[src/rtl/swcfg_pkg.sv]
// Shared constants and types for the switch configuration loader.
package swcfg_pkg;

    localparam int unsigned SELW     = 6;
    localparam int unsigned SIDE_LSB = 0;
    localparam int unsigned SIDE_W   = 3;
    localparam int unsigned IDX_LSB  = 3;
    localparam int unsigned IDX_W    = 3;

    localparam logic [SIDE_W-1:0] SIDE_NONE   = 3'd0;
    localparam logic [SIDE_W-1:0] SIDE_TOP    = 3'd1;
    localparam logic [SIDE_W-1:0] SIDE_RIGHT  = 3'd2;
    localparam logic [SIDE_W-1:0] SIDE_BOTTOM = 3'd3;
    localparam logic [SIDE_W-1:0] SIDE_LEFT   = 3'd4;

    typedef enum logic [1:0] {
        ST_IDLE   = 2'd0,
        ST_LOAD   = 2'd1,
        ST_COMMIT = 2'd2,
        ST_ERR    = 2'd3
    } loader_state_t;

endpackage

[src/rtl/swcfg_word_check.sv]
// Combinational legality check of one routing word against the matrix size.
module swcfg_word_check
    import swcfg_pkg::*;
#(
    parameter int unsigned NTOP  = 5,
    parameter int unsigned NSIDE = 4
) (
    input  logic [SELW-1:0] i_word,
    output logic            o_legal_c
);

    localparam logic [IDX_W:0] NTOP_L  = (IDX_W+1)'(NTOP);
    localparam logic [IDX_W:0] NSIDE_L = (IDX_W+1)'(NSIDE);

    logic [SIDE_W-1:0] w_side;
    logic [IDX_W:0]    w_idx;

    assign w_side = i_word[SIDE_LSB +: SIDE_W];
    assign w_idx  = {1'b0, i_word[IDX_LSB +: IDX_W]};

    // Side 0 never drives, so its index is don't-care; sides 5..7 do not exist.
    always_comb begin
        o_legal_c = 1'b0;
        case (w_side)
            SIDE_NONE:              o_legal_c = 1'b1;
            SIDE_TOP, SIDE_BOTTOM:  o_legal_c = (w_idx < NTOP_L);
            SIDE_RIGHT, SIDE_LEFT:  o_legal_c = (w_idx < NSIDE_L);
            default:                o_legal_c = 1'b0;
        endcase
    end

endmodule

[src/rtl/switch_cfg_loader.sv]
// Serial configuration loader for the 2-side-pair switch matrix.
// Shifts in a bit-serial frame of routing words, validates each word and
// commits the whole set atomically; rejected frames keep the old config.
// Optional macro CFG_PARITY_EN: frame carries a trailing even-parity bit.
module switch_cfg_loader
    import swcfg_pkg::*;
#(
    parameter int unsigned NTOP  = 5,
    parameter int unsigned NSIDE = 4
) (
    input  logic                  clk,
    input  logic                  rst,
    input  logic                  cfg_start,
    input  logic                  cfg_valid,
    input  logic                  cfg_din,
    output logic                  cfg_busy,
    output logic                  cfg_done,
    output logic                  cfg_err,
    output logic [NTOP*SELW-1:0]  cfg_top,
    output logic [NTOP*SELW-1:0]  cfg_bottom,
    output logic [NSIDE*SELW-1:0] cfg_left,
    output logic [NSIDE*SELW-1:0] cfg_right
);

    localparam int unsigned NWORDS     = 2*NTOP + 2*NSIDE;
    localparam int unsigned FRAME_BITS = NWORDS*SELW;
`ifdef CFG_PARITY_EN
    localparam int unsigned TOTAL_BITS = FRAME_BITS + 1;
`else
    localparam int unsigned TOTAL_BITS = FRAME_BITS;
`endif
    localparam int unsigned CNT_W = $clog2(TOTAL_BITS + 1);
    localparam int unsigned BP_W  = $clog2(SELW);

    loader_state_t r_state;
    loader_state_t w_next;

    logic [CNT_W-1:0]      r_cnt;
    logic [BP_W-1:0]       r_bitpos;
    logic [FRAME_BITS-1:0] r_shadow;
    logic                  r_bad;
`ifdef CFG_PARITY_EN
    logic                  r_par;
`endif

    logic                  r_busy;
    logic                  r_done;
    logic                  r_err;
    logic [NTOP*SELW-1:0]  r_top;
    logic [NTOP*SELW-1:0]  r_bottom;
    logic [NSIDE*SELW-1:0] r_left;
    logic [NSIDE*SELW-1:0] r_right;

    logic                  w_start_take;
    logic                  w_accept;
    logic                  w_payload;
    logic                  w_shift;
    logic                  w_last;
    logic [SELW-1:0]       w_word;
    logic                  w_word_done;
    logic                  w_word_legal;
    logic                  w_bad_now;
    logic                  w_frame_bad;
    logic [NTOP*SELW-1:0]  w_top;
    logic [NTOP*SELW-1:0]  w_bottom;
    logic [NSIDE*SELW-1:0] w_left;
    logic [NSIDE*SELW-1:0] w_right;

    // A start during the one-cycle commit is dropped; a start always wins over data.
    assign w_start_take = cfg_start && (r_state != ST_COMMIT);
    assign w_accept     = (r_state == ST_LOAD) && cfg_valid && !cfg_start;
    assign w_payload    = (r_cnt < CNT_W'(FRAME_BITS));
    assign w_shift      = w_accept && w_payload;
    assign w_last       = w_accept && (r_cnt == CNT_W'(TOTAL_BITS - 1));
    assign w_word       = {r_shadow[SELW-2:0], cfg_din};
    assign w_word_done  = w_shift && (r_bitpos == BP_W'(SELW - 1));
    assign w_bad_now    = r_bad | (w_word_done & ~w_word_legal);
`ifdef CFG_PARITY_EN
    assign w_frame_bad  = r_bad | (cfg_din ^ r_par);
`else
    assign w_frame_bad  = w_bad_now;
`endif

    swcfg_word_check #(
        .NTOP  (NTOP),
        .NSIDE (NSIDE)
    ) u_word_check (
        .i_word    (w_word),
        .o_legal_c (w_word_legal)
    );

    // The first word sent ends up in the most significant slot of the shadow.
    for (genvar i = 0; i < NTOP; i++) begin : g_tb_words
        assign w_top[i*SELW +: SELW]    = r_shadow[(NWORDS-1-i)*SELW +: SELW];
        assign w_bottom[i*SELW +: SELW] = r_shadow[(NWORDS-1-NTOP-i)*SELW +: SELW];
    end
    for (genvar i = 0; i < NSIDE; i++) begin : g_lr_words
        assign w_left[i*SELW +: SELW]   = r_shadow[(NWORDS-1-2*NTOP-i)*SELW +: SELW];
        assign w_right[i*SELW +: SELW]  = r_shadow[(NWORDS-1-2*NTOP-NSIDE-i)*SELW +: SELW];
    end

    // State register.
    always_ff @(posedge clk) begin
        if (rst) r_state <= ST_IDLE;
        else     r_state <= w_next;
    end

    // Next-state logic.
    always_comb begin
        w_next = r_state;
        case (r_state)
            ST_IDLE:   if (cfg_start) w_next = ST_LOAD;
            ST_LOAD: begin
                if (cfg_start)   w_next = ST_LOAD;
                else if (w_last) w_next = w_frame_bad ? ST_ERR : ST_COMMIT;
            end
            ST_COMMIT: w_next = ST_IDLE;
            ST_ERR:    if (cfg_start) w_next = ST_LOAD;
            default:   w_next = ST_IDLE;
        endcase
    end

    // Frame shift register, bit counters and running word/parity status.
    always_ff @(posedge clk) begin
        if (rst) begin
            r_cnt    <= '0;
            r_bitpos <= '0;
            r_shadow <= '0;
            r_bad    <= 1'b0;
`ifdef CFG_PARITY_EN
            r_par    <= 1'b0;
`endif
        end else if (w_start_take) begin
            r_cnt    <= '0;
            r_bitpos <= '0;
            r_bad    <= 1'b0;
`ifdef CFG_PARITY_EN
            r_par    <= 1'b0;
`endif
        end else if (w_accept) begin
            r_cnt <= r_cnt + CNT_W'(1);
            if (w_shift) begin
                r_shadow <= {r_shadow[FRAME_BITS-2:0], cfg_din};
                r_bitpos <= w_word_done ? '0 : r_bitpos + BP_W'(1);
                r_bad    <= w_bad_now;
`ifdef CFG_PARITY_EN
                r_par    <= r_par ^ cfg_din;
`endif
            end
        end
    end

    // Status flags and the committed configuration seen by the matrix.
    always_ff @(posedge clk) begin
        if (rst) begin
            r_busy   <= 1'b0;
            r_done   <= 1'b0;
            r_err    <= 1'b0;
            r_top    <= '0;
            r_bottom <= '0;
            r_left   <= '0;
            r_right  <= '0;
        end else begin
            r_busy <= (w_next == ST_LOAD) || (w_next == ST_COMMIT);
            r_done <= (r_state == ST_COMMIT);
            r_err  <= (w_next == ST_ERR);
            if (r_state == ST_COMMIT) begin
                r_top    <= w_top;
                r_bottom <= w_bottom;
                r_left   <= w_left;
                r_right  <= w_right;
            end
        end
    end

    assign cfg_busy   = r_busy;
    assign cfg_done   = r_done;
    assign cfg_err    = r_err;
    assign cfg_top    = r_top;
    assign cfg_bottom = r_bottom;
    assign cfg_left   = r_left;
    assign cfg_right  = r_right;

endmodule

[config.mk]
export PLATFORM = ihp-sg13g2
export DESIGN_NAME = switch_cfg_loader
export DESIGN_NICKNAME = d
export VERILOG_FILES = /design/src/rtl/swcfg_pkg.sv /design/src/rtl/swcfg_word_check.sv /design/src/rtl/switch_cfg_loader.sv
export SDC_FILE = /design/constraint.sdc
export NUM_CORES = 1
export LEC_CHECK = 0
export ABC_AREA = 1
export BUFFER_PORTS_ARGS = -buffer_cell sg13g2_buf_2
export CORE_MARGIN = 25
export CORE_UTILIZATION = 37
export CTS_CLUSTER_DIAMETER = 80
export DETAILED_ROUTE_END_ITERATION = 8
export GPL_TIMING_DRIVEN = 0
export PLACE_DENSITY_LB_ADDON = 0.08
export SYNTH_ARGS = -nofsm -noshare
export SYNTH_HDL_FRONTEND = slang
export SYNTH_HIERARCHICAL = 1
export SYNTH_SLANG_ARGS = --single-unit
[constraint.sdc]
create_clock -name clk -period 0.9 [get_ports clk]
set_input_delay 0.135 -clock clk [delete_from_list [all_inputs] [get_ports clk]]
set_output_delay 0.135 -clock clk [all_outputs]
set_load 0.1 [all_outputs]
# Word-level counts from Yosys, hierarchy flattened

Index checks and enable logic that the tools add are counted.

Register bits after elaboration: 232
Input port bits: 5
Output and inout bits: 111
Logic and storage cells: 57

$add $sub $neg: 2
Magnitude comparators: 3
Equality and inequality tests: 13
Multiplexer cells: 7
Bitwise gates (word level): 4
Reduce and logical (&&, ||, !) cells: 16

Operators by type and width:

| kind                | count |
|---|---|
| $eq 2x2->1 const B  | 4 |
| $reduce_or 2->1     | 4 |
| $add 7x1->7 const B | 1 |
| $eq 7x7->1 const B  | 1 |
| $lt 7x7->1 const B  | 1 |
| $eq 3x2->1 const B  | 2 |
| $eq 3x3->1 const B  | 2 |
| $logic_and 1x1->1   | 6 |
| $lt 3x3->1 const B  | 2 |
| $mux 2              | 3 |
| $pmux 2 s3          | 1 |
| $eq 2x1->1 const B  | 2 |
| $add 3x1->3 const B | 1 |
| $eq 3x1->1 const B  | 1 |
| $logic_not 3->1     | 1 |
| $mux 3              | 1 |
| $pmux 1 s3          | 1 |
| $reduce_and 3->1    | 1 |
| $logic_not 2->1     | 1 |
| $ne 2x2->1 const B  | 1 |
| $not 1->1           | 2 |
| $reduce_and 2->1    | 1 |
| $and 1x1->1         | 1 |
| $logic_not 1->1     | 1 |
| 3 further kinds     | 3 |

# Depth between registers and ports, before layout

Gate-level depths: netlist of the first run.

Depth in word-level cells: 13
Depth in mapped cells: 12
Depth with buffers taken out: 12

# By module

The synthesis of the first run kept the hierarchy.

Modules (own cells, without submodules):

| module            | times used | cells an instance | area each (um^2) | seq. area each (um^2) |
|---|---|---|---|---|
| switch_cfg_loader | 1          | 934               | 17519.8          | 11365.4 |
| swcfg_word_check  | 1          | 9                 | 68.9             | 0.0 |

# Worst setup path before layout of the first run

OpenSTA, ideal clock, no wires.

Path kind: register to register
Start: register r_state[1]
End: register r_shadow[55]
Library setup time: 0.123 ns
Arrival time: 0.804 ns
Required time: 0.777 ns
Slack: -0.027 ns
Cell stages (with the launch flop): 9
Buffers on the path: 2
Period minus slack after synthesis: 0.927 ns
Path through: dfrbpq_1 inv_1 nand2_1 nor2_2 nand2_2 buf_4 buf_8 o21ai_1 a21oi_2

Cells in the longest elaborated chain, start to end: 5
Elaborated cells between the ends (all ways): 8
Those cells by class: eq/ne: 2; bitwise: 1; reduce/logical: 5

Ends and longest elaborated chain:

| element                               | line                     | RTL |
|---|---|---|
| start: declaration                    | switch_cfg_loader.sv:35  | `loader_state_t r_state;` |
| start signal: assignment              | switch_cfg_loader.sv:105 | `else r_state <= w_next;` |
| $eq 2x1->1                            | switch_cfg_loader.sv:71  | `assign w_accept = (r_state == ST_LOAD) && cfg_valid && !cfg_start;` |
| $logic_and 1x1->1 (2 in a row)        | switch_cfg_loader.sv:71  |  |
| $logic_and 1x1->1                     | switch_cfg_loader.sv:73  | `assign w_shift = w_accept && w_payload;` |
| $reduce_and 3->1 (no source line) (*) | --                       |  |
| end signal: assignment                | switch_cfg_loader.sv:143 | `r_shadow <= {r_shadow[FRAME_BITS-2:0], cfg_din};` |
| end: declaration                      | switch_cfg_loader.sv:40  | `logic [FRAME_BITS-1:0] r_shadow;` |

Every way passes the cells marked *; elsewhere a longest branch is shown, timed or not.
A chain may end at the register's enable or synchronous reset.

# Final worst setup path of the first run

Start: register r_state[1]
End: register r_top[9], in the netlist cfg_top[9]

Cells in the longest elaborated chain, start to end: 1

Ends and longest elaborated chain:

| element                | line                     | RTL |
|---|---|---|
| $eq 2x2->1             | switch_cfg_loader.sv:167 | `if (r_state == ST_COMMIT) begin` |
| end signal: assignment | switch_cfg_loader.sv:168 | `r_top <= w_top;` |
| end: declaration       | switch_cfg_loader.sv:49  | `logic [NTOP*SELW-1:0] r_top;` |

No other way between the ends.

==> flow_summary.json, run 1 <==
{
  "setup_viol": 231,
  "floorplan.initialDensity_pct": 37.5,
  "synth-seq-cells": 232,
  "fin_ws_ns": -0.227,
  "period_share_pct": 125,
  "dr.first_iter.drc_count": 351,
  "end_kind": "flip-flop",
  "clockBufferDepth": 3,
  "drv_fanout": 0,
  "io_buffer_count": 115,
  "taps": 0,
  "hp-start": "cfg_din",
  "drive_gt1_share_pct": 32.2,
  "clk_latency_ns": 0.30,
  "reg2reg_from": "r_state[1]",
  "synth.avg_cell_area_um2": 18.7,
  "p_per_area_nw_per_um2": 895,
  "fin_cells": 1463,
  "grt_pass1_wl_mm": 59.9,
  "netlist_instances": 943,
  "via_count": 7776,
  "postRouteAntennaNets": 0,
  "path_cells": "buf_1, buf_8, nand2_2, inv_4, buf_16, buf_16, buf_16, buf_16, buf_16, o21ai_1, a21oi_1",
  "cp_data_required_time_ns": 1.07,
  "cts_buffers": 38,
  "final-hold-violation-count": 0,
  "worstReg2RegEnd": "cfg_top[9]",
  "yosys_most_used_dff": "dfrbpq_1",
  "hp-class": "input port to flip-flop",
  "drc": 0,
  "io_pins": 116,
  "clkTransAtPathRegs_ns": 0.03,
  "core_area_um2": 46800,
  "slowest_stage": "dfrbpq_2",
  "place_hpwl_mm": 29.6,
  "cp.arrival_ns": 1.29,
  "path_class": "flip-flop to flip-flop",
  "synth_top_area_cell": "dfrbpq_1",
  "cp-start-kind": "flip-flop",
  "num_antenna_cells": 0,
  "finalSetupTns_ns": -38.51,
  "seq_area_frac_synth_pct": 64.6,
  "vias_per_cell": 5.32,
  "gr-total-overflow": 0,
  "path_max_fanout": 8,
  "netlist_area_um2": 17600,
  "synth_commonest_cells": "dfrbpq_1 (232), o21ai_1 (220), a21oi_1 (205), inv_1 (127), nand2_1 (29)",
  "track_usage_pct": 7.26,
  "slew_headroom_pct": 89.0,
  "htree_levels": 3,
  "routed_wl_mm": 40.1,
  "clockRootBuffer": "buf_8",
  "grt_pass1_vias": 8342,
  "max_stage_delay_ns": 0.19,
  "grt_antenna_before_repair": 0,
  "min_to": "r_shadow[0]",
  "cts_tree": "built",
  "drt_first_pass_iters": 4,
  "cpMostUsedCell": "buf_16",
  "max_slew.worst_pin.slew_ns": 0.275,
  "dp_cells": 1361,
  "fin_crit_ns": 1.13,
  "maxCapViolCount": 0,
  "p_leak_nw": 1490,
  "synth_top_cell_area_share_pct": 64.6,
  "die_w_um": 268,
  "gp_congestion": 0.496,
  "ys_types": 20,
  "fillCellCount": 2443,
  "synth.most_common_cell": "dfrbpq_1",
  "hold_depth": 3,
  "clock-sinks": 232,
  "grt_max_degree": 9,
  "dieArea_um2": 71800,
  "status": "finished with violations",
  "fin_skew_ns": 0.00948,
  "ir_worst_vdd_v": 0.0169,
  "areaGrowthSynthToFinish_pct": 54.0,
  "routedWlPerCell_um": 27.4,
  "timing.fmax_mhz": 887,
  "yosysWarningCount": 4,
  "utilization_pct": 57.8,
  "nets": 1467,
  "rows": 57,
  "slew_viol_final": 0,
  "die_y_um": 268,
  "ys_top_cells_by_area": "dfrbpq_1 (65%), o21ai_1 (11%), a21oi_1 (11%)",
  "r2r_slack_ns": -0.23,
  "failed_checks": "setup timing",
  "ff2ff_path_depth": 11,
  "grt_setup_unrepaired": "true"
}
-- placed cells by master (no fill, tap or decap) --
master	Yosys	final
nor3_1	4	2
dfrbpq_2	0	9
nor2_1	15	10
nor2_2	1	6
nor3_2	1	3
nor2b_1	2	2
buf_16	0	103
nand2_2	1	15
dlygate4sd3_1	0	1
inv_2	4	9
nand2_1	29	15
o21ai_1	220	220
buf_1	21	49
nand2b_1	1	1
tiehi	1	232
inv_4	0	2
dfrbpq_1	232	223
inv_1	127	120
buf_8	8	53
buf_2	20	94
a21oi_1	205	109
buf_4	23	61
nand3_1	8	8
a21oi_2	20	116
-- power by group --
part	switching [mW]	internal [mW]
clock network	3.08	5.89
registers	0.0724	14.2
logic	0.583	0.376
total	3.73	20.5
-- layout make-up --
class                           instances  area (um2)  share of cell area (%)
Clock buffer                           41        1660                    6.14
Inverter                              131         740                    2.73
Tie cell                              232        1680                    6.22
Timing Repair Buffer                  257        4910                    18.1
Sequential cell                       232       11400                    42.0
Multi-Input combinational cell        507        5250                    19.4
Buffer                                 63        1460                    5.40
-- sequential cells by signal, indices dropped and copies added, names as in the netlist, 2 cells and up --
signal and count:
r_state 2, cfg_top 30, cfg_right 24, cfg_bottom 30
r_cnt 7, r_shadow 108, cfg_left 24, r_bitpos 3
-- layer usage --
metal	vias up	GRT usage, %	wire (um)
Metal5	-	0	0
Metal4	2	0.214	776
Metal3	85	11.9	18000
Metal2	3504	17.5	21400
Metal1	4185	-	-
-- logic make-up after synthesis --
logic type	synth area share, %
compound gates	23.6
buf+inv	8.96
flops	64.6
other cells	0.0413
simple gates	2.81
-- what timing repair did --
item                                   4_1_cts  5_1_grt
pin swaps                                   89       16
hold buffers                                 1        0
endpoints found under the hold margin        3        0
setup buffers                               46       23
setup endpoints to repair                  238      264
resized for setup                          394       94
-- worst max-delay path, delay by kind of cell, from the launching register on --
kind / cells / cell delay (ns)
AND/OR/NAND/NOR: 1 / 0.07
flip-flops: 1 / 0.19
buffers and inverters: 8 / 0.60
AO/OA/AOI/OAI: 2 / 0.14
-- through the flow --
stage	total power, mW	area (um2)	worst slack, ns	hold slack, ns
2_1_floorplan	14.9	19400	-0.0225	0.188
3_3_place_gp	15.1	20400	-0.426	0.289
3_5_place_dp	15.1	21000	-1.11	0.292
4_1_cts	24.3	26400	-0.239	0.0383
5_1_grt	24.9	27100	-0.300	0.0517
6_report	24.2	27100	-0.227	0.0727
-- worst max-delay path by stage --
stage | slack [ns] | end | from | cells after the start
detailed placement | -1.11 | r_shadow[57] | r_cnt[3] | 11
floorplan | -0.02 | r_shadow[35] | r_state[1] | 8
finish | -0.23 | cfg_top[9] | r_state[1] | 11
global route | -0.30 | cfg_top[28] | r_state[1] | 11
global placement | -0.43 | cfg_bottom[7] | rst | 7
CTS | -0.24 | r_shadow[49] | r_state[1] | 11
(Power assumes the default switching activity.)
==> inputs of run 2 (changes only) <==
--- a/config.mk
+++ b/config.mk
@@ -13,6 +13,7 @@
 export DETAILED_ROUTE_END_ITERATION = 8
 export GPL_TIMING_DRIVEN = 0
 export PLACE_DENSITY_LB_ADDON = 0.08
+export SKIP_LAST_GASP = 1
 export SYNTH_ARGS = -nofsm -noshare
 export SYNTH_HDL_FRONTEND = slang
 export SYNTH_HIERARCHICAL = 1
==> run 2 against run 1 <==
  * The flow still finishes with violations (setup timing)
  * Register-to-register slack about the same
  * Clock power about the same
  * Design area decreased by 1.3%
  * Fmax increased by 0.23%
  * Sequential cell count unchanged
  * Critical path depth unchanged
  * Wire length decreased by 0.49%
  * Worst hold slack got worse by 0.0034 ns
  * Non-clock buffer count unchanged
  * Clock skew increased by 0.0014 ns
  * Final cell count unchanged
  * Count of clock-buffer cells in the layout unchanged
  * Critical endpoint is now cfg_left[7]
==> flow_summary.json, run 2 (same netlist as run 1, synthesis figures left out) <==
{
  "gp_congestion": 0.496,
  "layout_common_cells": "tiehi (232), dfrbpq_1 (223), o21ai_1 (220)",
  "via_count": 7706,
  "slew_viol_final": 0,
  "io_pins": 116,
  "min_to": "r_shadow[0]",
  "drv_fanout": 0,
  "grt_use_metal3_pct": 11.9,
  "cp_num_buf_inv": 8,
  "period_share_pct": 125,
  "timing.fmax_mhz": 889,
  "cts_tree": "built",
  "hold_depth": 3,
  "nets": 1467,
  "fillCellCount": 2482,
  "ff2ff_path_depth": 11,
  "path_cells": "buf_1, buf_8, nand2_2, inv_4, buf_16, buf_8, buf_16, buf_8, buf_8, o21ai_1, a21oi_2",
  "cp.arrival_ns": 1.29,
  "num_antenna_cells": 0,
  "clk_latency_ns": 0.30,
  "track_usage_pct": 7.25,
  "grt_max_degree": 9,
  "grtUsagemetal4_pct": 0.256,
  "slew_headroom_pct": 88.8,
  "max_slew.worst_pin.slew_ns": 0.282,
  "place_hpwl_mm": 29.6,
  "fin_ws_ns": -0.225,
  "path_class": "flip-flop to flip-flop",
  "p_per_area_nw_per_um2": 906,
  "ir_worst_vdd_v": 0.0164,
  "busiest_layer": "Metal2",
  "top_register": "r_shadow",
  "path_max_fanout": 8,
  "wl_metal2_mm": 21.4,
  "drive_gt1_share_pct": 31.7,
  "setup_viol": 231,
  "cp-start-kind": "flip-flop",
  "failed_checks": "setup timing",
  "dr.first_iter.drc_count": 350,
  "largest_reg_flops": 108,
  "dieArea_um2": 71800,
  "io_buffer_count": 115,
  "multi_input_area_um2": 5210,
  "holdWs_ns": 0.0694,
  "worstReg2RegEnd": "cfg_left[7]",
  "areaGrowthSynthToFinish_pct": 52.0,
  "final-hold-violation-count": 0,
  "routed_wl_mm": 39.9,
  "clockRootBuffer": "buf_8",
  "gr-total-overflow": 0,
  "taps": 0,
  "cts_buffers": 38,
  "worstSetupStartpoint": "r_state[1]",
  "finalSetupTns_ns": -38.73,
  "p_leak_nw": 1490,
  "reg2reg_from": "r_state[1]",
  "hp-start": "cfg_din",
  "drt_first_pass_iters": 4,
  "cpMostUsedCell": "buf_8",
  "metal3_length_mm": 18.0,
  "clockBufferDepth": 3,
  "core_area_um2": 46800,
  "htree_levels": 3,
  "floorplan.initialDensity_pct": 37.5,
  "postRouteAntennaNets": 0,
  "fin_crit_ns": 1.12,
  "dr_wl_metal4_um": 577,
  "status": "finished with violations",
  "rows": 57,
  "fin_cells": 1463,
  "grt_pass1_vias": 8324,
  "routedWlPerCell_um": 27.3,
  "path_delay_family": "buffers and inverters",
  "grt_setup_unrepaired": "true",
  "seq_area_um2": 11400,
  "drc": 0,
  "hp-class": "input port to flip-flop",
  "max_stage_delay_ns": 0.18,
  "die_w_um": 268,
  "grt_antenna_before_repair": 0,
  "clkTransAtPathRegs_ns": 0.03,
  "clock-sinks": 232,
  "cp_data_required_time_ns": 1.07,
  "die_y_um": 268,
  "slowest_stage": "dfrbpq_2",
  "vias_per_cell": 5.27,
  "use_metal2_pct": 17.4,
  "maxCapViolCount": 0,
  "r2r_slack_ns": -0.22,
  "final_common_cell": "tiehi",
  "end_kind": "flip-flop",
  "grt_pass1_wl_mm": 59.8,
  "fin_skew_ns": 0.0109,
  "dp_cells": 1361
}
==> run 2: cell count changes in the layout (fill, tap and decap cells not counted), moves of 4 or more <==
cell / previous run / this run
buf_2: 94 / 128
a21oi_2: 116 / 110
buf_16: 103 / 99
buf_4: 61 / 29
a21oi_1: 109 / 115
==> run 2: through the flow <==
step,util [%],setup slack (ns),cell area (um2),power [mW]
6_report,57.1,-0.225,26700,24.2
5_1_grt,57.1,-0.297,26700,24.8
4_1_cts,56.0,-0.239,26200,24.3
3_5_place_dp,44.8,-1.11,21000,15.1
3_3_place_gp,43.6,-0.426,20400,15.1
2_1_floorplan,-,-0.0225,19400,14.9
==> run 2: worst max path at each step <==
stage	cells after the start	endpoint	slack (ns)
6_report	11	cfg_left[7]	-0.22
5_1_grt	11	cfg_top[28]	-0.30
4_1_cts	11	r_shadow[49]	-0.24
3_5_place_dp	11	r_shadow[57]	-1.11
3_3_place_gp	7	cfg_bottom[7]	-0.43
2_1_floorplan	8	r_shadow[35]	-0.02
==> run 2: cell type report <==
cell class              count  share of cell area, %
tie cells                 232                   6.30
inverters                 131                   2.75
multi-input cells         507                   19.5
plain buffers              63                   5.39
repair buffers            257                   17.3
clock buffers              41                   6.22
flip-flops and latches    232                   42.6
==> run 2: worst register-to-register path, stage delays in order, from the launching register on <==
cell and delay, ns:
dfrbpq_2 0.18, buf_1 0.08, buf_8 0.08, nand2_2 0.07
inv_4 0.05, buf_16 0.08, buf_8 0.07, buf_16 0.07
buf_8 0.07, buf_8 0.08, o21ai_1 0.08, a21oi_2 0.08
==> run 2: routing by layer <==
layer | share of wire (%) | vias up
Metal5 | 0.028 | -
Metal4 | 1.4 | 2
Metal3 | 45 | 79
Metal2 | 54 | 3442
Metal1 | - | 4183
==> run 2: power by group <==
part | internal [mW] | switching, mW | total (mW)
logic | 0.369 | 0.578 | 0.946
registers | 14.2 | 0.0720 | 14.3
clock network | 5.89 | 3.09 | 8.98
total | 20.5 | 3.74 | 24.2
==> run 2: repair_timing <==
item	CTS	global route
setup buffers	46	23
resized for setup	378	59
cloned	0	0
hold buffers	1	0
hold endpoints to repair	3	0
pin swaps	83	16
setup endpoints to repair	238	264
